Note: the PDK is modified. The flow below ran on IHP SG13G2 with a modified .lib file, in which the cells' delays, pin capacitances and power were randomly rescaled. The results are therefore not those of the original IHP SG13G2. The other PDK files (.lef, .gds, wire RC) are unchanged.

$ cat src/rtl/fifo_rd_packer_if.sv
// Bundle of the FIFO read port and packed-word output handshake used by fifo_rd_packer.
// The packer drives through the master modport; the environment uses slave.
interface fifo_rd_packer_if #(
    parameter int DATAWIDTH = 8,
    parameter int PACK      = 4
);
    localparam int CNTW = $clog2(PACK) + 1;

    logic                      fifo_empty;
    logic [DATAWIDTH-1:0]      fifo_data;
    logic                      fifo_ren;
    logic                      flush;
    logic [DATAWIDTH*PACK-1:0] out_data;
    logic [CNTW-1:0]           out_cnt;
    logic                      out_valid;
    logic                      out_ready;

    modport master (
        input  fifo_empty, fifo_data, flush, out_ready,
        output fifo_ren, out_data, out_cnt, out_valid
    );

    modport slave (
        output fifo_empty, fifo_data, flush, out_ready,
        input  fifo_ren, out_data, out_cnt, out_valid
    );
endinterface

$ cat src/rtl/fifo_rd_packer.sv
// Read-side packer: pops PACK FIFO words into one wide word on a registered
// valid/ready output; flush emits a partially filled word with its lane count.
module fifo_rd_packer #(
    parameter int DATAWIDTH = 8,
    parameter int PACK      = 4
) (
    input  logic              clk,
    input  logic              rst_n,
    fifo_rd_packer_if.master  bus
);
    localparam int          CNTW  = $clog2(PACK) + 1;
    localparam int          CW    = $clog2(PACK);
    localparam int unsigned LANES = PACK - 1;
    localparam int          AW    = DATAWIDTH * (PACK - 1);
    localparam logic [CW-1:0] LAST = CW'(PACK - 1);

    typedef enum logic {ST_RUN, ST_PENDING} state_t;

    state_t                    state_q, state_d;
    logic [CW-1:0]             cnt_q, cnt_d;
    logic [AW-1:0]             acc_q;
    logic [DATAWIDTH*PACK-1:0] data_q;
    logic [DATAWIDTH*PACK-1:0] partial;
    logic [CNTW-1:0]           ocnt_q;
    logic                      valid_q;
    logic                      out_free;
    logic                      pop;
    logic                      full_load;
    logic                      flush_load;

    always_comb begin
        out_free   = !valid_q || bus.out_ready;
        pop        = rst_n && !bus.fifo_empty && (state_q == ST_RUN) &&
                     ((cnt_q != LAST) || out_free);
        full_load  = pop && (cnt_q == LAST);
        flush_load = (state_q == ST_PENDING) && out_free;

        cnt_d = cnt_q;
        if (full_load || flush_load) begin
            cnt_d = '0;
        end else if (pop) begin
            cnt_d = cnt_q + 1'b1;
        end

        // flush is judged against the lane count after this cycle's pop
        state_d = state_q;
        case (state_q)
            ST_RUN:     if (bus.flush && (cnt_d != '0)) state_d = ST_PENDING;
            ST_PENDING: if (out_free) state_d = ST_RUN;
            default:    state_d = ST_RUN;
        endcase

        // stale accumulator lanes at or above cnt must leave as zero
        partial = '0;
        for (int unsigned i = 0; i < LANES; i++) begin
            if (i < 32'(cnt_q)) begin
                partial[i*DATAWIDTH +: DATAWIDTH] = acc_q[i*DATAWIDTH +: DATAWIDTH];
            end
        end
    end

    always_ff @(posedge clk or negedge rst_n) begin
        if (!rst_n) begin
            state_q <= ST_RUN;
        end else begin
            state_q <= state_d;
        end
    end

    always_ff @(posedge clk or negedge rst_n) begin
        if (!rst_n) begin
            cnt_q   <= '0;
            acc_q   <= '0;
            data_q  <= '0;
            ocnt_q  <= '0;
            valid_q <= 1'b0;
        end else begin
            cnt_q <= cnt_d;
            for (int unsigned i = 0; i < LANES; i++) begin
                if (pop && (cnt_q == CW'(i))) begin
                    acc_q[i*DATAWIDTH +: DATAWIDTH] <= bus.fifo_data;
                end
            end
            if (full_load) begin
                data_q  <= {bus.fifo_data, acc_q};
                ocnt_q  <= CNTW'(PACK);
                valid_q <= 1'b1;
            end else if (flush_load) begin
                data_q  <= partial;
                ocnt_q  <= {1'b0, cnt_q};
                valid_q <= 1'b1;
            end else if (valid_q && bus.out_ready) begin
                valid_q <= 1'b0;
            end
        end
    end

    assign bus.fifo_ren  = pop;
    assign bus.out_data  = data_q;
    assign bus.out_cnt   = ocnt_q;
    assign bus.out_valid = valid_q;
endmodule
$ cat src/flat_wrapper.sv
// flat-port wrapper written by rule: the top's interface ports become plain ports
module fifo_rd_packer_flat 
#(
    parameter int DATAWIDTH = 8,
    parameter int PACK      = 4
)
  (clk, rst_n, bus_fifo_empty, bus_fifo_data, bus_flush, bus_out_ready, bus_fifo_ren, bus_out_data, bus_out_cnt, bus_out_valid);
  fifo_rd_packer_if #(.DATAWIDTH(DATAWIDTH), .PACK(PACK)) bus_i ();
  input  logic clk;
  input  logic rst_n;
  input wire logic [$bits(bus_i.fifo_empty)-1:0] bus_fifo_empty;
  input wire logic [$bits(bus_i.fifo_data)-1:0] bus_fifo_data;
  input wire logic [$bits(bus_i.flush)-1:0] bus_flush;
  input wire logic [$bits(bus_i.out_ready)-1:0] bus_out_ready;
  output wire logic [$bits(bus_i.fifo_ren)-1:0] bus_fifo_ren;
  output wire logic [$bits(bus_i.out_data)-1:0] bus_out_data;
  output wire logic [$bits(bus_i.out_cnt)-1:0] bus_out_cnt;
  output wire logic [$bits(bus_i.out_valid)-1:0] bus_out_valid;
  assign bus_i.fifo_empty = bus_fifo_empty;
  assign bus_i.fifo_data = bus_fifo_data;
  assign bus_i.flush = bus_flush;
  assign bus_i.out_ready = bus_out_ready;
  assign bus_fifo_ren = bus_i.fifo_ren;
  assign bus_out_data = bus_i.out_data;
  assign bus_out_cnt = bus_i.out_cnt;
  assign bus_out_valid = bus_i.out_valid;
  fifo_rd_packer #(.DATAWIDTH(DATAWIDTH), .PACK(PACK)) u_core (.clk(clk), .rst_n(rst_n), .bus(bus_i));
endmodule
$ cat config.mk
export PLATFORM = ihp-sg13g2
export DESIGN_NAME = fifo_rd_packer_flat
export DESIGN_NICKNAME = d
export VERILOG_FILES = /design/src/rtl/fifo_rd_packer_if.sv /design/src/rtl/fifo_rd_packer.sv /design/src/flat_wrapper.sv
export SDC_FILE = /design/constraint.sdc
export NUM_CORES = 1
export LEC_CHECK = 0
export BUFFER_PORTS_ARGS = -buffer_cell sg13g2_buf_4
export CAP_MARGIN = 20
export CELL_PAD_IN_SITES_DETAIL_PLACEMENT = 1
export CELL_PAD_IN_SITES_GLOBAL_PLACEMENT = 1
export CORE_MARGIN = 20
export CORE_UTILIZATION = 45
export DETAILED_ROUTE_END_ITERATION = 10
export GPL_ROUTABILITY_DRIVEN = 0
export LIB_FILES = /design/modified/sg13g2_stdcell_typ_1p20V_25C.lib
export PLACE_DENSITY_LB_ADDON = 0.1
export SYNTH_ARGS = -nofsm -noshare
export SYNTH_HDL_FRONTEND = slang
export SYNTH_SLANG_ARGS = --single-unit
$ cat constraint.sdc
create_clock -name clk -period 1.8 [get_ports clk]
set_clock_uncertainty 0.05 [all_clocks]
set_input_delay 0.36 -clock clk [delete_from_list [all_inputs] [get_ports clk]]
set_output_delay 0.36 -clock clk [all_outputs]
set_load 0.005 [all_outputs]
$ cat ihp-sg13g2_excerpts/config.mk
# Excerpt of ihp-sg13g2/config.mk
# A value set with ?= is a default, which the design's own settings replace.
export DONT_USE_CELLS += \
sg13g2_lgcp_1 \
sg13g2_sighold \
sg13g2_slgcp_1 \
sg13g2_dfrbp_2
export CORE_MARGIN ?= 17.5
export PLACE_DENSITY ?= 0.65
export MIN_ROUTING_LAYER    ?= Metal2
export MAX_ROUTING_LAYER    ?= Metal5
$ cat ihp-sg13g2_excerpts/tech.lef
# Excerpt of ihp-sg13g2/lef/sg13g2_tech.lef
LAYER Metal2
  TYPE ROUTING ;
  DIRECTION VERTICAL ;
  PITCH 0.48 ;
  WIDTH 0.20 ;
END Metal2
LAYER Metal3
  TYPE ROUTING ;
  DIRECTION HORIZONTAL ;
  PITCH 0.42 ;
  WIDTH 0.20 ;
END Metal3
LAYER Metal4
  TYPE ROUTING ;
  DIRECTION VERTICAL ;
  PITCH 0.48 ;
  WIDTH 0.20 ;
END Metal4
LAYER Metal5
  TYPE ROUTING ;
  DIRECTION HORIZONTAL ;
  PITCH 0.42 ;
  WIDTH 0.20 ;
END Metal5
# Excerpt of ihp-sg13g2/lef/sg13g2_stdcell.lef
SITE CoreSite
  CLASS CORE ;
  SIZE 0.48 BY 3.78 ;
END CoreSite
$ cat ihp-sg13g2_excerpts/setRC.tcl
# Excerpt of ihp-sg13g2/setRC.tcl
# kohm/um and pF/um, for estimates until the routed wires are extracted.
set_layer_rc -layer Metal2 -resistance 2.53519E-03 -capacitance 1.69121E-04
set_layer_rc -layer Metal3 -resistance 1.54329E-03 -capacitance 1.82832E-04
set_layer_rc -layer Metal4 -resistance 6.31424E-04 -capacitance 1.66454E-04
set_layer_rc -layer Metal5 -resistance 6.84051E-04 -capacitance 8.57431E-05
set_wire_rc -signal -resistance 2.07259E-03 -capacitance 1.73072E-04
set_wire_rc -clock -resistance 2.48603E-03 -capacitance 1.44812E-04
$ cat ihp-sg13g2_excerpts/modified/cells.lib
/* Modified .lib (not the original IHP SG13G2 values) */
/* Excerpt of the modified library that the flow read. Cells: for some kinds of gate, the type with
   the most instances after synthesis of run 1. Some cells of the worst setup path after synthesis
   of run 1 are included. Some of that path's arcs have their delay table, with only the index
   points near the path's slews and loads. Where several tables fit an arc's edges, the slowest sets
   its delay; tables that set no delay on this path are left out. The other tables are samples, cut
   to their first index points. Everything else is left out. */
/* /design/modified/sg13g2_stdcell_typ_1p20V_25C.lib (modified) */
library (sg13g2_stdcell_typ_1p20V_25C) {
  delay_model : table_lookup;
  capacitive_load_unit (1,pf);
  leakage_power_unit : "1pW";
  time_unit : "1ns";
  voltage_unit : "1V";
  input_threshold_pct_fall : 50;
  input_threshold_pct_rise : 50;
  nom_voltage : 1.2;
  output_threshold_pct_fall : 50;
  output_threshold_pct_rise : 50;
  slew_lower_threshold_pct_fall : 20;
  slew_lower_threshold_pct_rise : 20;
  slew_upper_threshold_pct_fall : 80;
  slew_upper_threshold_pct_rise : 80;
  power_lut_template (POWER_7x7ds1) {
    variable_1 : input_transition_time;
    variable_2 : total_output_net_capacitance;
  }
  lu_table_template (TIMING_DELAY_7x7ds1) {
    variable_1 : input_net_transition;
    variable_2 : total_output_net_capacitance;
  }
  power_lut_template (passive_POWER_7x1ds1) {
    variable_1 : input_transition_time;
  }
  cell (sg13g2_a21oi_1) {
    area : 9.072;
    cell_leakage_power : 66.3967;
    pin (Y) {
      direction : "output";
      function : "!((A1*A2)+B1)";
      max_capacitance : 0.3;
      timing () {
        related_pin : "A1";
        timing_sense : negative_unate;
        timing_type : combinational;
        cell_rise (TIMING_DELAY_7x7ds1) {
          index_1 ("0.0186, 0.0966, 0.174");
          index_2 ("0.001, 0.0234");
          values ( \
            "0.0483175, 0.184064", \
            "0.0748272, 0.217497", \
            "0.0893387, 0.245606" \
          );
        }
      }
    }
    pin (A1) {
      direction : "input";
      capacitance : 0.00349615;
      rise_capacitance : 0.00346367;
      fall_capacitance : 0.00352863;
    }
    pin (A2) {
      direction : "input";
      capacitance : 0.00353741;
      rise_capacitance : 0.00359115;
      fall_capacitance : 0.00348367;
    }
    pin (B1) {
      direction : "input";
      capacitance : 0.00333882;
      rise_capacitance : 0.00342061;
      fall_capacitance : 0.00325704;
    }
  }
  cell (sg13g2_and2_1) {
    area : 9.072;
    cell_leakage_power : 133.482;
    pin (X) {
      direction : "output";
      function : "(A*B)";
      max_capacitance : 0.3;
      timing () {
        related_pin : "A";
        timing_sense : positive_unate;
        timing_type : combinational;
        cell_rise (TIMING_DELAY_7x7ds1) {
          index_1 ("0.0186, 0.0966");
          index_2 ("0.001, 0.0234");
          values ( \
            "0.0556899, 0.113469", \
            "0.0827292, 0.141326" \
          );
        }
      }
    }
    pin (A) {
      direction : "input";
      capacitance : 0.00259341;
      rise_capacitance : 0.00259526;
      fall_capacitance : 0.00259155;
    }
    pin (B) {
      direction : "input";
      capacitance : 0.00258684;
      rise_capacitance : 0.00264129;
      fall_capacitance : 0.00253239;
    }
  }
  cell (sg13g2_buf_2) {
    area : 9.072;
    cell_leakage_power : 94.4034;
    pin (X) {
      direction : "output";
      function : "A";
      max_capacitance : 0.6;
    }
    pin (A) {
      direction : "input";
      capacitance : 0.00254068;
      rise_capacitance : 0.00258311;
      fall_capacitance : 0.00249825;
    }
  }
  cell (sg13g2_buf_8) {
    area : 23.5872;
    pin (X) {
      direction : "output";
      function : "A";
      max_capacitance : 2.4;
      timing () {
        related_pin : "A";
        timing_sense : positive_unate;
        timing_type : combinational;
        cell_rise (TIMING_DELAY_7x7ds1) {
          index_1 ("0.0186, 0.0966, 0.174");
          index_2 ("0.001, 0.1872");
          values ( \
            "0.0759837, 0.175047", \
            "0.127403, 0.228065", \
            "0.160855, 0.264188" \
          );
        }
      }
    }
    pin (A) {
      direction : "input";
      capacitance : 0.00830881;
      rise_capacitance : 0.00844758;
      fall_capacitance : 0.00817004;
    }
  }
  cell (sg13g2_dfrbpq_1) {
    area : 48.9888;
    cell_leakage_power : 239.943;
    pin (Q) {
      direction : "output";
      function : "IQ";
      max_capacitance : 0.3;
      timing () {
        related_pin : "CLK";
        timing_sense : non_unate;
        timing_type : rising_edge;
        cell_rise (TIMING_DELAY_7x7ds1) {
          index_1 ("0.0186, 0.0966, 0.174");
          index_2 ("0.001, 0.0234, 0.039");
          values ( \
            "0.17038, 0.241496, 0.28871", \
            "0.211332, 0.283075, 0.330416", \
            "0.239312, 0.310923, 0.358251" \
          );
        }
      }
    }
    pin (CLK) {
      direction : "input";
      capacitance : 0.00315744;
      rise_capacitance : 0.00338506;
      fall_capacitance : 0.00289187;
      internal_power () {
        rise_power (passive_POWER_7x1ds1) {
          index_1 ("0.0186, 0.0966, 0.174");
          values ( \
            "0.0121515, 0.0117266, 0.0117556" \
          );
        }
      }
    }
    pin (D) {
      direction : "input";
      capacitance : 0.00161837;
      rise_capacitance : 0.00160686;
      fall_capacitance : 0.00162988;
    }
    pin (RESET_B) {
      direction : "input";
      capacitance : 0.00579879;
      rise_capacitance : 0.00581011;
      fall_capacitance : 0.00578935;
    }
    ff (IQ,IQN) {
      clear : "RESET_B'";
      clocked_on : "CLK";
      next_state : "D";
    }
  }
  cell (sg13g2_inv_1) {
    area : 5.4432;
    cell_leakage_power : 50.4026;
    pin (Y) {
      direction : "output";
      function : "!(A)";
      max_capacitance : 0.3;
      timing () {
        related_pin : "A";
        timing_sense : negative_unate;
        timing_type : combinational;
        cell_rise (TIMING_DELAY_7x7ds1) {
          index_1 ("0.0186, 0.0966, 0.174");
          index_2 ("0.001, 0.0234, 0.039");
          values ( \
            "0.0211816, 0.0874438, 0.131981", \
            "0.0410284, 0.1312, 0.177512", \
            "0.0509431, 0.165861, 0.217574" \
          );
        }
      }
    }
    pin (A) {
      direction : "input";
      capacitance : 0.00329757;
      rise_capacitance : 0.00335708;
      fall_capacitance : 0.00323807;
    }
  }
  cell (sg13g2_mux2_1) {
    area : 18.144;
    cell_leakage_power : 115.779;
    pin (X) {
      direction : "output";
      function : "(!S*A0)+(S*A1)";
      max_capacitance : 0.3;
      timing () {
        related_pin : "S";
        timing_sense : negative_unate;
        timing_type : combinational;
        when : "(A0 * !A1)";
        cell_fall (TIMING_DELAY_7x7ds1) {
          index_1 ("0.0186, 0.0966");
          index_2 ("0.001, 0.0234");
          values ( \
            "0.20098, 0.296792", \
            "0.249388, 0.345096" \
          );
        }
      }
      internal_power () {
        related_pin : "S";
        rise_power (POWER_7x7ds1) {
          index_1 ("0.0186, 0.0966, 0.174");
          index_2 ("0.001, 0.0234, 0.039");
          values ( \
            "0.00853216, 0.00888993, 0.00891578", \
            "0.0084463, 0.00878593, 0.00884082", \
            "0.00841698, 0.00869005, 0.00874795" \
          );
        }
      }
    }
    pin (A0) {
      direction : "input";
      capacitance : 0.00316983;
      rise_capacitance : 0.00321823;
      fall_capacitance : 0.00312141;
    }
    pin (A1) {
      direction : "input";
      capacitance : 0.00328846;
      rise_capacitance : 0.00333667;
      fall_capacitance : 0.00324024;
    }
    pin (S) {
      direction : "input";
      capacitance : 0.00575735;
      rise_capacitance : 0.00581011;
      fall_capacitance : 0.00570459;
    }
  }
  cell (sg13g2_nand2_1) {
    area : 7.2576;
    cell_leakage_power : 47.1224;
    pin (Y) {
      direction : "output";
      function : "!(A*B)";
      max_capacitance : 0.3;
    }
    pin (A) {
      direction : "input";
      capacitance : 0.00253962;
      rise_capacitance : 0.00257632;
      fall_capacitance : 0.00250291;
    }
    pin (B) {
      direction : "input";
      capacitance : 0.00262075;
      rise_capacitance : 0.00272451;
      fall_capacitance : 0.00251698;
    }
  }
  cell (sg13g2_nand2_2) {
    area : 10.8864;
    pin (Y) {
      direction : "output";
      function : "!(A*B)";
      max_capacitance : 0.6;
      timing () {
        related_pin : "B";
        timing_sense : negative_unate;
        timing_type : combinational;
        cell_fall (TIMING_DELAY_7x7ds1) {
          index_1 ("0.0966, 0.174");
          index_2 ("0.001, 0.0468");
          values ( \
            "0.0711208, 0.21099", \
            "0.0877006, 0.250112" \
          );
        }
      }
    }
    pin (A) {
      direction : "input";
      capacitance : 0.00492063;
      rise_capacitance : 0.00500211;
      fall_capacitance : 0.00483915;
    }
    pin (B) {
      direction : "input";
      capacitance : 0.00502755;
      rise_capacitance : 0.00523803;
      fall_capacitance : 0.00481708;
    }
  }
  cell (sg13g2_nor2_1) {
    area : 7.2576;
    cell_leakage_power : 60.5342;
    pin (Y) {
      direction : "output";
      function : "!(A+B)";
      max_capacitance : 0.3;
    }
    pin (A) {
      direction : "input";
      capacitance : 0.00264539;
      rise_capacitance : 0.0026206;
      fall_capacitance : 0.00267019;
    }
    pin (B) {
      direction : "input";
      capacitance : 0.00253958;
      rise_capacitance : 0.00260371;
      fall_capacitance : 0.00247545;
    }
  }
  cell (sg13g2_nor2b_2) {
    area : 12.7008;
    pin (Y) {
      direction : "output";
      function : "!(A+!B_N)";
      max_capacitance : 0.6;
      timing () {
        related_pin : "B_N";
        timing_sense : positive_unate;
        timing_type : combinational;
        cell_rise (TIMING_DELAY_7x7ds1) {
          index_1 ("0.0186, 0.0966");
          index_2 ("0.001, 0.0468");
          values ( \
            "0.120193, 0.327392", \
            "0.178374, 0.385754" \
          );
        }
      }
    }
    pin (A) {
      direction : "input";
      capacitance : 0.00493434;
      rise_capacitance : 0.00507034;
      fall_capacitance : 0.00479834;
    }
    pin (B_N) {
      direction : "input";
      capacitance : 0.00233201;
      rise_capacitance : 0.00237077;
      fall_capacitance : 0.00229325;
    }
  }
  cell (sg13g2_o21ai_1) {
    area : 9.072;
    cell_leakage_power : 121.574;
    pin (Y) {
      direction : "output";
      function : "!((A1+A2)*B1)";
      max_capacitance : 0.3;
      timing () {
        related_pin : "A1";
        timing_sense : negative_unate;
        timing_type : combinational;
        cell_rise (TIMING_DELAY_7x7ds1) {
          index_1 ("0.0186, 0.0966, 0.174");
          index_2 ("0.001, 0.0234, 0.039");
          values ( \
            "0.0808782, 0.270589, 0.400491", \
            "0.115371, 0.309799, 0.440043", \
            "0.1378, 0.343356, 0.474077" \
          );
        }
      }
      internal_power () {
        related_pin : "B1";
        rise_power (POWER_7x7ds1) {
          index_1 ("0.0186, 0.0966, 0.174");
          index_2 ("0.001, 0.0234, 0.039");
          values ( \
            "0.00138091, 0.00179967, 0.00179346", \
            "0.00125586, 0.00160722, 0.00163899", \
            "0.00137676, 0.00148926, 0.00160045" \
          );
        }
      }
    }
    pin (A1) {
      direction : "input";
      capacitance : 0.00333783;
      rise_capacitance : 0.00342954;
      fall_capacitance : 0.00324613;
    }
    pin (A2) {
      direction : "input";
      capacitance : 0.00330719;
      rise_capacitance : 0.00349226;
      fall_capacitance : 0.00312212;
    }
    pin (B1) {
      direction : "input";
      capacitance : 0.00317753;
      rise_capacitance : 0.00326662;
      fall_capacitance : 0.00308844;
    }
  }
  cell (sg13g2_or2_1) {
    area : 9.072;
    cell_leakage_power : 83.8734;
    pin (X) {
      direction : "output";
      function : "(A+B)";
      max_capacitance : 0.3;
      timing () {
        related_pin : "A";
        timing_sense : positive_unate;
        timing_type : combinational;
        cell_rise (TIMING_DELAY_7x7ds1) {
          index_1 ("0.0186, 0.0966");
          index_2 ("0.001, 0.0234, 0.039");
          values ( \
            "0.0698947, 0.151703, 0.20556", \
            "0.115978, 0.198435, 0.252357" \
          );
        }
      }
    }
    pin (A) {
      direction : "input";
      capacitance : 0.00241938;
      rise_capacitance : 0.00241011;
      fall_capacitance : 0.00242863;
    }
    pin (B) {
      direction : "input";
      capacitance : 0.00225118;
      rise_capacitance : 0.00230198;
      fall_capacitance : 0.00220036;
    }
  }
}
(results with the modified .lib)
# Word level (Yosys, flattened, before mapping)
# Cells that the tools add are included.
dict set report word_totals {
  register_bits 63
  word_cells 51
}
dict set report op_classes {
  magnitude_cmp 3
  eq_ne 4
  bitwise_logic 1
  mux 15
  addsub 1
  n_reduce_logical 19
}
# cell count
set ops {}
lappend ops {{two-way mux 32 bit} 2}
lappend ops {{two-way mux 8 bit} 3}
lappend ops {{logical AND 1 bit} 10}
lappend ops {{two-way mux 3 bit} 2}
lappend ops {{two-way mux 1 bit} 5}
lappend ops {{equality test 2 bit (second input constant)} 2}
lappend ops {{< comparator 1 x 2 -> 1 bit (first input constant)} 2}
lappend ops {{two-way mux 2 bit} 2}
lappend ops {{nonzero test 2 bit} 2}
lappend ops {{logical OR 1 bit} 3}
lappend ops {{nonzero test 3 bit} 1}
lappend ops {{adder 2 x 1 -> 2 bit (second input constant)} 1}
lappend ops {{equality test 2 x 1 -> 1 bit (second input constant)} 1}
lappend ops {{logical NOT 1 bit} 2}
lappend ops {{logical NOT 2 bit} 1}
lappend ops {{< comparator 2 bit (first input constant)} 1}
lappend ops {{inequality test 2 bit (second input constant)} 1}
lappend ops {{case mux 1 bit (2 select lines)} 1}
lappend ops {{NOT 1 bit} 1}

# Logic depth before layout (Yosys ltp)
# Gate-level depths: netlist of run 1.
dict set report logic_depth {
  depth_word 11
  ltp_mapped 7
  ltp_nobuf 4
}

# Least setup slack after synthesis of run 1
# Ideal clock, no wire load.
dict set report synth_path {
  kind {input port to flip-flop}
  from {input rst_n}
  to {register u_core.acc_q[10]}
  n_path_buf 1
  path_slack_ps 345
  setup_time_ps 138
  cell_stages 5
  t_arrival_ps 1266
  cell_sequence {nor2b_2 -> nand2_2 -> nor3_2 -> buf_8 -> mux2_1}
}
dict set report synth_between {
  elab_chain_cells 4
}
# element line_no
set synth_rtl {}
lappend synth_rtl {{start, declared} flat_wrapper.sv:10} ;# input logic rst_n;
lappend synth_rtl {{logical AND 1 bit (3 in a row)} fifo_rd_packer.sv:33} ;# pop = rst_n && !bus.fifo_empty && (state_q == ST_RUN) &&
lappend synth_rtl {{logical AND 1 bit} fifo_rd_packer.sv:80} ;# if (pop && (cnt_q == CW'(i))) begin
lappend synth_rtl {{end signal, assigned by index} fifo_rd_packer.sv:81} ;# acc_q[i*DATAWIDTH +: DATAWIDTH] <= bus.fifo_data;
lappend synth_rtl {{end, declared} fifo_rd_packer.sv:21} ;# logic [AW-1:0] acc_q;
# No other way between the ends.
# A chain may end at the register's enable or synchronous reset.

# Worst setup path after layout of run 1
dict set report layout_path {
  from {register u_core.state_q}
  to {output bus_fifo_ren}
}
dict set report layout_between {
  elab_chain_cells 3
}
# element line_no
set layout_rtl {}
lappend layout_rtl {{start, declared} fifo_rd_packer.sv:19} ;# state_t state_q, state_d;
lappend layout_rtl {{start signal, assigned} fifo_rd_packer.sv:66} ;# state_q <= state_d;
lappend layout_rtl {{NOT 1 bit} fifo_rd_packer.sv:33}
lappend layout_rtl {{logical AND 1 bit (2 in a row)} fifo_rd_packer.sv:33}
lappend layout_rtl {{end, declared} flat_wrapper.sv:15} ;# output wire logic [$bits(bus_i.fifo_ren)-1:0] bus_fifo_ren;
# No other way between the ends.

# The excerpt's cells in the synthesized netlist of run 1
# cell count total_area_um2
set synth_cell_usage {}
lappend synth_cell_usage {dfrbpq_1 63 3086.3}
lappend synth_cell_usage {o21ai_1 61 553.4}
lappend synth_cell_usage {nand2_1 43 312.1}
lappend synth_cell_usage {mux2_1 24 435.5}
lappend synth_cell_usage {buf_2 6 54.4}
lappend synth_cell_usage {a21oi_1 4 36.3}
lappend synth_cell_usage {buf_8 3 70.8}
lappend synth_cell_usage {nor2_1 3 21.8}
lappend synth_cell_usage {inv_1 3 16.3}
lappend synth_cell_usage {and2_1 2 18.1}
lappend synth_cell_usage {nor2b_2 1 12.7}
lappend synth_cell_usage {nand2_2 1 10.9}
lappend synth_cell_usage {or2_1 1 9.1}
lappend synth_cell_usage {{other types (10)} 17 199.6}
lappend synth_cell_usage {{all cells} 232 4837.2}

# Cell delays on the worst setup path before layout of run 1
# Ideal clock, no wire load.
dict set report synth_launch {
  kind {input port to flip-flop}
  input_arrival_ns 0.3600
}
# cell pins edges input_slew_ns load_cap_pF arc_delay_ns out_arrival_ns
set synth_arcs {}
lappend synth_arcs {nor2b_2 {B_N to Y} {rise to rise} 0.0000 0.0174 0.1803 0.5403}
lappend synth_arcs {nand2_2 {B to Y} {rise to fall} 0.1361 0.0238 0.1550 0.6952}
lappend synth_arcs {nor3_2 {C to Y} {fall to rise} 0.1139 0.0084 0.1652 0.8605}
lappend synth_arcs {buf_8 {A to X} {rise to rise} 0.1564 0.0465 0.1784 1.0388}
lappend synth_arcs {mux2_1 {S to X} {rise to fall} 0.0572 0.0016 0.2276 1.2665}
dict set report synth_path_end {
  t_arrival_ns 1.2665
  t_required_ns 1.6116
  path_slack_ns 0.3451
}

(results with the modified .lib)
==> results of run 1 <==
[how the worst max path moves through the flow]
stage | startpoint | endpoint | depth (start not counted)
6_report | u_core.state_q | bus_fifo_ren | 4
2_1_floorplan | rst_n | u_core.acc_q[10] | 5
3_5_place_dp | rst_n | u_core.acc_q[1] | 5
5_1_grt | u_core.state_q | bus_fifo_ren | 4
4_1_cts | u_core.bus.out_valid | bus_fifo_ren | 3
3_3_place_gp | rst_n | u_core.acc_q[5] | 5
[cell families after synthesis]
kind of cell | count (synthesis) | synth area share
DFF | 63 | 0.638
muxes | 24 | 0.0900
and+or+nand+nor | 58 | 0.0971
buffers and inverters | 20 | 0.0473
AOI/OAI and AO/OA | 67 | 0.128
[what timing repair did]
| item | 4_1_cts | 5_1_grt |
|---|---|---|
| setup endpoints to repair | 0 | 1 |
| gates resized for setup | 0 | 1 |
| hold buffers | 0 | 0 |
[layout by cell type (no fill, tap or decap), drive strengths merged]
master  count
a21o        1
buf        99
a21oi       4
nor3        3
nor2        4
a221oi      1
inv         4
mux2       24
nand2b      1
o21ai      61
and2        2
and4        1
nor2b       2
or2         1
nand2      44
dfrbpq     63
[state kept, by name, summed over array words and instances (netlist names)]
register	count
u_core.acc_q	24
u_core.cnt_q	2
u_core.state_q	1
u_core.bus.out_valid	1
u_core.bus.out_data	32
u_core.bus.out_cnt	3
[worst max-delay path: cells and delay by family (launching register included)]
| kind | cells | cell delay, ps |
|---|---|---|
| buf+inv | 2 | 260 |
| compound gates | 1 | 120 |
| flops | 1 | 230 |
| simple gates | 1 | 160 |
[routing by layer]
layer | vias up | global-route usage | wire, µm
Metal3 | 11 | 0.104 | 4180
Metal4 | 0 | 0 | 78
Metal5 | - | 0 | 0
Metal2 | 846 | 0.174 | 5220
Metal1 | 1017 | - | -
[layout make-up]
type | instances | area [µm²] | area share
Inverter | 3 | 16.3 | 0.00271
Clock buffer | 17 | 392 | 0.0650
Multi-Input combinational cell | 149 | 1530 | 0.253
Clock inverter | 1 | 5.44 | 0.000903
Timing Repair Buffer | 82 | 1010 | 0.167
Sequential cell | 63 | 3090 | 0.512
[report_power, final]
group | internal (mW) | switching [mW]
combinational | 0.390 | 0.454
sequential | 2.71 | 0.153
clock | 0.599 | 0.390
[through the flow]
step / area (µm²) / utilization / hold WS (ps)
floorplan: 4840 / - / 263
global placement: 5630 / 0.555 / 274
detailed placement: 5630 / 0.555 / 278
CTS: 6030 / 0.594 / 59.5
global route: 6030 / 0.595 / 59.0
finish: 6030 / 0.595 / 65.0
==> run metrics, run 1 <==
root buffer cell=buf_4; port bufs=49; crit end category=primary output; number of buffers created by CTS=17; pre-CTS setup slack=48.8 ps; total congestion overflow=0; drt initial violations=100; setup_tns=0 ps; max-fanout violation count=1; Layout fillers=600; CP Launch Type=flip-flop; DR WL/cell=30.1 µm; Synth Register Bits=63; share of the yosys chip area belonging to registers=0.638; first-pass GRT wire length=14.4 mm; Area growth syn-to-layout=24.7%; largest net degree at the start of global routing=17; Synth warnings=1; post-DP HPWL=7.12 mm; synth cell count leaders=dfrbpq_1 (63), o21ai_1 (61), nand2_1 (43); Sink Count=63; Yosys top cell area share=0.638; Initial DRT Pass Iterations=4; Rows=26; H-tree Lvls=4; cell taking the most area after synthesis=dfrbpq_1; Setup Viol. Count Final=0; Initial Util=0.477; DRC=0; vias in the first global route=2105; most frequent cell after synthesis=dfrbpq_1; Post-Syn Area=0.00484 mm²; leakage=135 nW; layout cell share with drive strength beyond 1=0.251; final hold viol count=0; CP max-delay cell=dfrbpq_1; Hold Path Cell Cnt=3; slew margin rel.=0.850; R2R Path Start=u_core.bus.out_valid; worst r2r dst=u_core.bus.out_data[9]; WL final=9.49 mm; CP arrival=1240 ps; initial antenna violation count=0; Layout Cells excl Fill=315; total power=4.70 mW; gr usage total=0.0673; antenna diode count=0; Hold Path Sink=u_core.state_q; Cells after Synth=232; CP required=1390 ps; HP Class=in -> reg; fmax=0.606 GHz; FF-to-FF setup slack=350 ps; Final period util=0.916; syn_area_per_cell=20.8 µm²; worst slew pin tran=375 ps; clk slew on worst S/H paths=50 ps; crit path max fanout=6; core area=0.0101 mm²; Routed Antenna Nets=0; min-delay src=bus_flush; CP peak stage delay=230 ps; violated checks=max-fanout violations; Die X=144 µm; routed via count=1874; status=finished with violations; unrepaired setup endpoints after global routing=false; CTS tree=done; count of cell types in the netlist=23; Mapped Nets=245; Die H=144 µm; Die ar.=0.0206 mm²; worst ir drop on vdd=0.00620 V; Final #Nets=329; Cell Pwr Density=779 mW/mm²; min Tclk post-route=1650 ps; DP Cell Count=297; Synth area leaders=dfrbpq_1 (64%), o21ai_1 (11%), mux2_1 (9.0%), nand2_1 (6.5%), buf_8 (1.5%); Setup WS post-layout=151 ps; CP cell instances=inv_1 > nand2_2 > a21oi_1 > buf_4; worst-case clock buffer depth=2; # Post-CTS Setup Buffers=0; crit path kind=reg -> out; ys flop type=dfrbpq_1; R2R cell count=5; Max Cap Viol=0; Slew Viols, Final=0; Ports=50; n_taps=0; Worst-Skew Late Latency=470 ps; via density per instance=5.95
Note: power is estimated with default switching activity, not from simulation.
==> run 2: changes to the inputs <==
--- a/config.mk
+++ b/config.mk
@@ -13,6 +13,7 @@
 export CORE_UTILIZATION = 45
 export DETAILED_ROUTE_END_ITERATION = 10
 export GPL_ROUTABILITY_DRIVEN = 0
+export HOLD_SLACK_MARGIN = 0.12
 export LIB_FILES = /design/modified/sg13g2_stdcell_typ_1p20V_25C.lib
 export PLACE_DENSITY_LB_ADDON = 0.1
 export SYNTH_ARGS = -nofsm -noshare
(results with the modified .lib)
==> run 2 against run 1 <==
The flow still finishes with violations (max-fanout violations). Register-to-register slack is essentially flat. Sequential power is essentially flat. Worst setup slack lost 11 ps. Critical endpoint unchanged. Largest cell class unchanged. Largest power group unchanged.
==> run metrics, run 2 (same netlist as run 1, synthesis figures left out) <==
final hold viol count=0 (unchanged); number of buffers created by CTS=17 (unchanged); Worst-Skew Late Latency=470 ps (about the same); crit end category=primary output; layout cell share with drive strength beyond 1=0.244 (-0.00697); Rows=26 (unchanged); Final period util=0.923 (+0.00627); post-DP HPWL=7.12 mm (unchanged); port bufs=49 (unchanged); max reg flops=32 (unchanged); core area=0.0101 mm² (unchanged); leakage=132 nW (-2.1%); total congestion overflow=0 (unchanged); Die H=144 µm (unchanged); Final #Nets=338 (+2.7%); largest net degree at the start of global routing=17 (unchanged); Die ar.=0.0206 mm² (unchanged); worst slew pin tran=369 ps (-5.81 ps); Slew Viols, Final=0 (unchanged); violated checks=max-fanout violations; area of all placed cells without fillers=0.00618 mm² (+2.4%); n_taps=0 (unchanged); DR WL/cell=29.9 µm (-0.63%); Setup Viol. Count Final=0 (unchanged); WL final=9.70 mm (+2.2%); Ports=50 (unchanged); fmax=0.602 GHz (-0.68%); setup_tns=0 ps (unchanged); CP Launch Type=flip-flop; initial antenna violation count=0 (unchanged); worst ir drop on vdd=0.00620 V (about the same); Cell Pwr Density=763 mW/mm² (-2.1%); Sink Count=63 (unchanged); slew margin rel.=0.853 (+0.00232); first-pass GRT wire length=14.7 mm (+2.0%); HP Class=in -> reg; drt initial violations=93 (-7.0%); commonest non-fill, non-tap cells in the layout=dfrbpq_1 (63), o21ai_1 (61), buf_4 (55), nand2_1 (43), buf_1 (26); DRC=0 (unchanged); CTS tree=done; Max Cap Viol=0 (unchanged); antenna diode count=0 (unchanged); unrepaired setup endpoints after global routing=false; vias in the first global route=2132 (+1.3%); status=finished with violations; crit path kind=reg -> out; Initial DRT Pass Iterations=4 (unchanged); CP required=1390 ps (about the same); Initial Util=0.477 (unchanged); clk slew on worst S/H paths=50 ps (about the same); H-tree Lvls=4 (unchanged); Routed Antenna Nets=0 (unchanged); via density per instance=5.87 (-1.4%); max-fanout violation count=1 (unchanged); Area growth syn-to-layout=27.7%; crit path max fanout=6 (unchanged); CP arrival=1250 ps (about the same); worst-case clock buffer depth=2 (unchanged); root buffer cell=buf_4; utilization after layout=0.609 (+0.0145); gr usage total=0.0684 (+0.00110); commonest non-fill, non-tap cell in the layout=dfrbpq_1; routed via count=1901 (+1.4%); Die X=144 µm (unchanged); Cell Area, Placed=0.00563 mm² (unchanged); min Tclk post-route=1660 ps (+11.3 ps)
==> run 2: cell types whose count changed in the layout (fill, tap and decap cells not counted) <==
| cell | before | now |
|---|---|---|
| dlygate4sd3_1 | 0 | 9 |
==> run 2: cell type report <==
type | instances | area [µm²]
Fill cell | 592 | 3960
Timing Repair Buffer | 91 | 1150
Multi-Input combinational cell | 149 | 1530
Clock buffer | 17 | 392
Sequential cell | 63 | 3090
Clock inverter | 1 | 5.44
Inverter | 3 | 16.3
==> run 2: metrics by stage <==
step                      hold WS (ps)  instances  worst slack, ps  total power, mW
after global routing               218        324             31.1             4.92
after CTS                          213        324             33.7             4.75
final                              235        324              139             4.71
after detailed placement           278        297             48.8             3.75
after floorplan                    263        232              345             3.37
after global placement             274        297             92.1             3.72
==> run 2: path summary, 6_finish.rpt <==
| path | slack [ps] | endpoint | cells after the start | startpoint |
|---|---|---|---|---|
| setup / recovery | 140 | bus_fifo_ren | 4 | u_core.state_q |
| hold / removal | 230 | u_core.bus.out_valid | 3 | bus_out_ready |
| setup reg to reg | 340 | u_core.bus.out_data[9] | 5 | u_core.bus.out_valid |
| hold reg to reg | 290 | u_core.bus.out_data[4] | 2 | u_core.acc_q[4] |
| max in group asynchronous | 610 | u_core.bus.out_data[27] | 4 | rst_n |
| min in group asynchronous | 330 | u_core.acc_q[9] | 2 | rst_n |
==> run 2: per-layer routing <==
layer,global-route usage,routed length (µm),vias up,share of wire
Metal3,0.103,4190,6,0.43
Metal5,0,0,-,0
Metal2,0.179,5450,859,0.56
Metal1,-,-,1036,-
Metal4,0,55,0,0.0057
==> run 2: worst max-delay path: stages (launching register included) <==
cell and delay [ps]:
dfrbpq_1 240, inv_1 100, nand2_2 160, a21oi_1 120, buf_4 160
==> run 2: what timing repair did <==
item,CTS,global route
endpoints found under the setup margin,0,1
resized for setup,0,1
hold buffers,9,0
setup buffers,0,0
hold endpoints to repair,9,0
==> run 2: report_power, final <==
part | internal (mW) | switching (mW) | total, mW
clock network | 0.599 | 0.390 | 0.989
registers | 2.71 | 0.153 | 2.87
logic | 0.399 | 0.458 | 0.857
==> run 3: changes to the inputs <==
--- a/config.mk
+++ b/config.mk
@@ -10,7 +10,8 @@
 export CELL_PAD_IN_SITES_DETAIL_PLACEMENT = 1
 export CELL_PAD_IN_SITES_GLOBAL_PLACEMENT = 1
 export CORE_MARGIN = 20
-export CORE_UTILIZATION = 45
+export CORE_UTILIZATION = 47
+export CTS_BUF_LIST = sg13g2_buf_4 sg13g2_buf_8
 export DETAILED_ROUTE_END_ITERATION = 10
 export GPL_ROUTABILITY_DRIVEN = 0
 export HOLD_SLACK_MARGIN = 0.12
(results with the modified .lib)
==> run 3 against run 2 <==
The run still ends with max-fanout violations unresolved. First-iteration DRC count grew 8.6%. Combinational power grew 2%. Sequential share of layout area shrank 0.36 points. Die area shrank 3.1%. Worst setup slack gained 13 ps. Global-route usage grew 0.065 points. Final cell count grew 0.62%. Register-to-register slack gained 40 ps. Core utilization grew 1.6 points.
==> run metrics, run 3 (same netlist as run 1, synthesis figures left out) <==
Initial Util=0.486 (+0.00904); fmax=0.607 GHz (+0.78%); combinational fraction of design power=0.185 (+0.003); routed via count=1911 (+0.53%); crit end category=primary output; worst slew pin tran=342 ps (-27.0 ps); Net Sw Power=998 µW (-0.34%); CP arrival=1240 ps (about the same); FF-to-FF setup slack=380 ps (+40 ps); root buffer cell=buf_4; gr usage total=0.0691 (+0.000651); DR WL Metal4=15 µm (-73%); Layout Cells excl Fill=326 (+0.62%); CTS tree=done; Sw Share=0.211 (-0.00145); WP buf/inv=2 (unchanged); # Post-CTS Setup Buffers=0 (unchanged); drt initial violations=101 (+8.6%); Multi-input gate area=0.00153 mm² (unchanged); Metal3 Use GR=0.107 (+0.00380); HP Class=in -> reg; leakage=125 nW (-5.3%); CP Launch Type=flip-flop; number of buffers created by CTS=17 (unchanged); commonest non-fill, non-tap cell in the layout=dfrbpq_1; Die X=141 µm (-1.6%); CP max-delay cell=dfrbpq_1; port bufs=49 (unchanged); setup_tns=0 ps (unchanged); Clk pwr share=0.209 (about the same); area of all placed cells without fillers=0.00622 mm² (+0.73%); violated checks=max-fanout violations; commonest non-fill, non-tap cells in the layout=dfrbpq_1 (63), o21ai_1 (61), buf_4 (55), nand2_1 (43), mux2_1 (24); CP cell instances=inv_1 > nand2_2 > a21oi_1 > buf_4; Layout fillers=581 (-1.9%); worst-case clock buffer depth=2 (unchanged); slew margin rel.=0.864 (+0.0107); unrepaired setup endpoints after global routing=false; Top Family by Delay on Critical Path=buffers and inverters; Ports=50 (unchanged); Cell Pwr Density=760 mW/mm² (-0.39%); Final #Nets=340 (+0.59%); Worst-Skew Late Latency=470 ps (about the same); worst ir drop on vdd=0.00566 V (-8.8%); WL final=9.53 mm (-1.7%); sequential share of power=0.606 (-0.002); DRC=0 (unchanged); core area=0.00995 mm² (-1.9%); final hold viol count=0 (unchanged); crit path max fanout=6 (unchanged); Final period util=0.915 (-0.00718); vias in the first global route=2127 (-0.23%); Cell Area, Placed=0.00566 mm² (+0.52%); total congestion overflow=0 (unchanged); DRT Metal2 WL=5.33 mm (-2.2%); via density per instance=5.86 (about the same); Max Cap Viol=0 (unchanged); Die ar.=0.0200 mm² (-3.1%); Area growth syn-to-layout=28.7%; largest net degree at the start of global routing=17 (unchanged); Slew Viols, Final=0 (unchanged); Setup Viol. Count Final=0 (unchanged); global routing's busiest layer=Metal2; layout cell share with drive strength beyond 1=0.255 (+0.0108); Rows=26 (unchanged); H-tree Lvls=4 (unchanged); Sink Count=63 (unchanged); n_taps=0 (unchanged); utilization after layout=0.625 (+0.0161); clk slew on worst S/H paths=50 ps (about the same); wire length on Metal3=4.19 mm (-0.12%); first-pass GRT wire length=14.6 mm (-0.78%); GR Util Metal2=0.178 (-0.00132); post-DP HPWL=7.01 mm (-1.5%); CP required=1390 ps (about the same); status=finished with violations; Routed Antenna Nets=0 (unchanged); DR WL/cell=29.2 µm (-2.3%); initial antenna violation count=0 (unchanged); CP peak stage delay=230 ps (about the same); DP Cell Count=298 (+0.34%); max reg flops=32 (unchanged); FF/Latch Area=0.00309 mm² (unchanged); antenna diode count=0 (unchanged); Initial DRT Pass Iterations=4 (unchanged); min Tclk post-route=1650 ps (-12.9 ps); Metal4 Use GR=0 (unchanged); max-fanout violation count=1 (unchanged); crit path kind=reg -> out; Die H=141 µm (-1.6%); Hold Slack=204 ps (-30.7 ps); Int Pwr=3.73 mW (+0.53%)
run 3: cell count changes in the layout (fill, tap and decap cells not counted):
cell / before / now
buf_2: 1 / 4
buf_8: 17 / 18
buf_1: 26 / 23
dlygate4sd3_1: 9 / 10
run 3: path summary, 6_finish.rpt:
check / end / cells after the start / start
worst max-delay path: bus_fifo_ren / 4 / u_core.state_q
worst min-delay path: u_core.bus.out_valid / 3 / bus_out_ready
worst max register to register: u_core.bus.out_data[16] / 5 / u_core.cnt_q[1]
worst min register to register: u_core.bus.out_data[12] / 2 / u_core.bus.out_data[12]
max in group asynchronous: u_core.bus.out_cnt[1] / 4 / rst_n
min in group asynchronous: u_core.acc_q[19] / 2 / rst_n
run 3: final cells by class:
class | instances | area share
clock inverters | 1 | 0.000875
clock buffers | 17 | 0.0630
multi-input cells | 149 | 0.245
inverters | 3 | 0.00262
repair buffers | 93 | 0.192
flip-flops and latches | 63 | 0.496
run 3: what timing repair did:
item                                    CTS  global route
gates resized for setup                   1             0
hold buffers                             10             0
endpoints found under the setup margin    1             0
hold endpoints to repair                 11             0
run 3: routing by layer:
layer | part of all wire | up-vias
Metal5 | 0 | -
Metal3 | 0.44 | 6
Metal1 | - | 1034
Metal4 | 0.0016 | 0
Metal2 | 0.56 | 871
run 3: worst reg2reg max path, delay by kind of cell (launching register included):
kind | cells | stage delay [ps]
simple gates | 2 | 420
compound gates | 2 | 320
flops | 1 | 270
buf+inv | 1 | 210
run 3: through the flow:
| stage | setup WS [ps] | total power [mW] |
|---|---|---|
| 3_3_place_gp | 83.2 | 3.73 |
| 5_1_grt | 30.3 | 4.92 |
| 4_1_cts | 134 | 4.76 |
| 6_report | 152 | 4.73 |
| 2_1_floorplan | 345 | 3.37 |
| 3_5_place_dp | 33.9 | 3.77 |
run 3: power by group through the flow:
stage          Sequential [mW]  Combinational [mW]  Clock [mW]
4_1_cts                   2.87               0.887       0.995
5_1_grt                   2.90               0.971        1.05
3_5_place_dp              2.90               0.864           0
3_3_place_gp              2.89               0.844           0
6_report                  2.87               0.873       0.988
2_1_floorplan             2.85               0.519           0
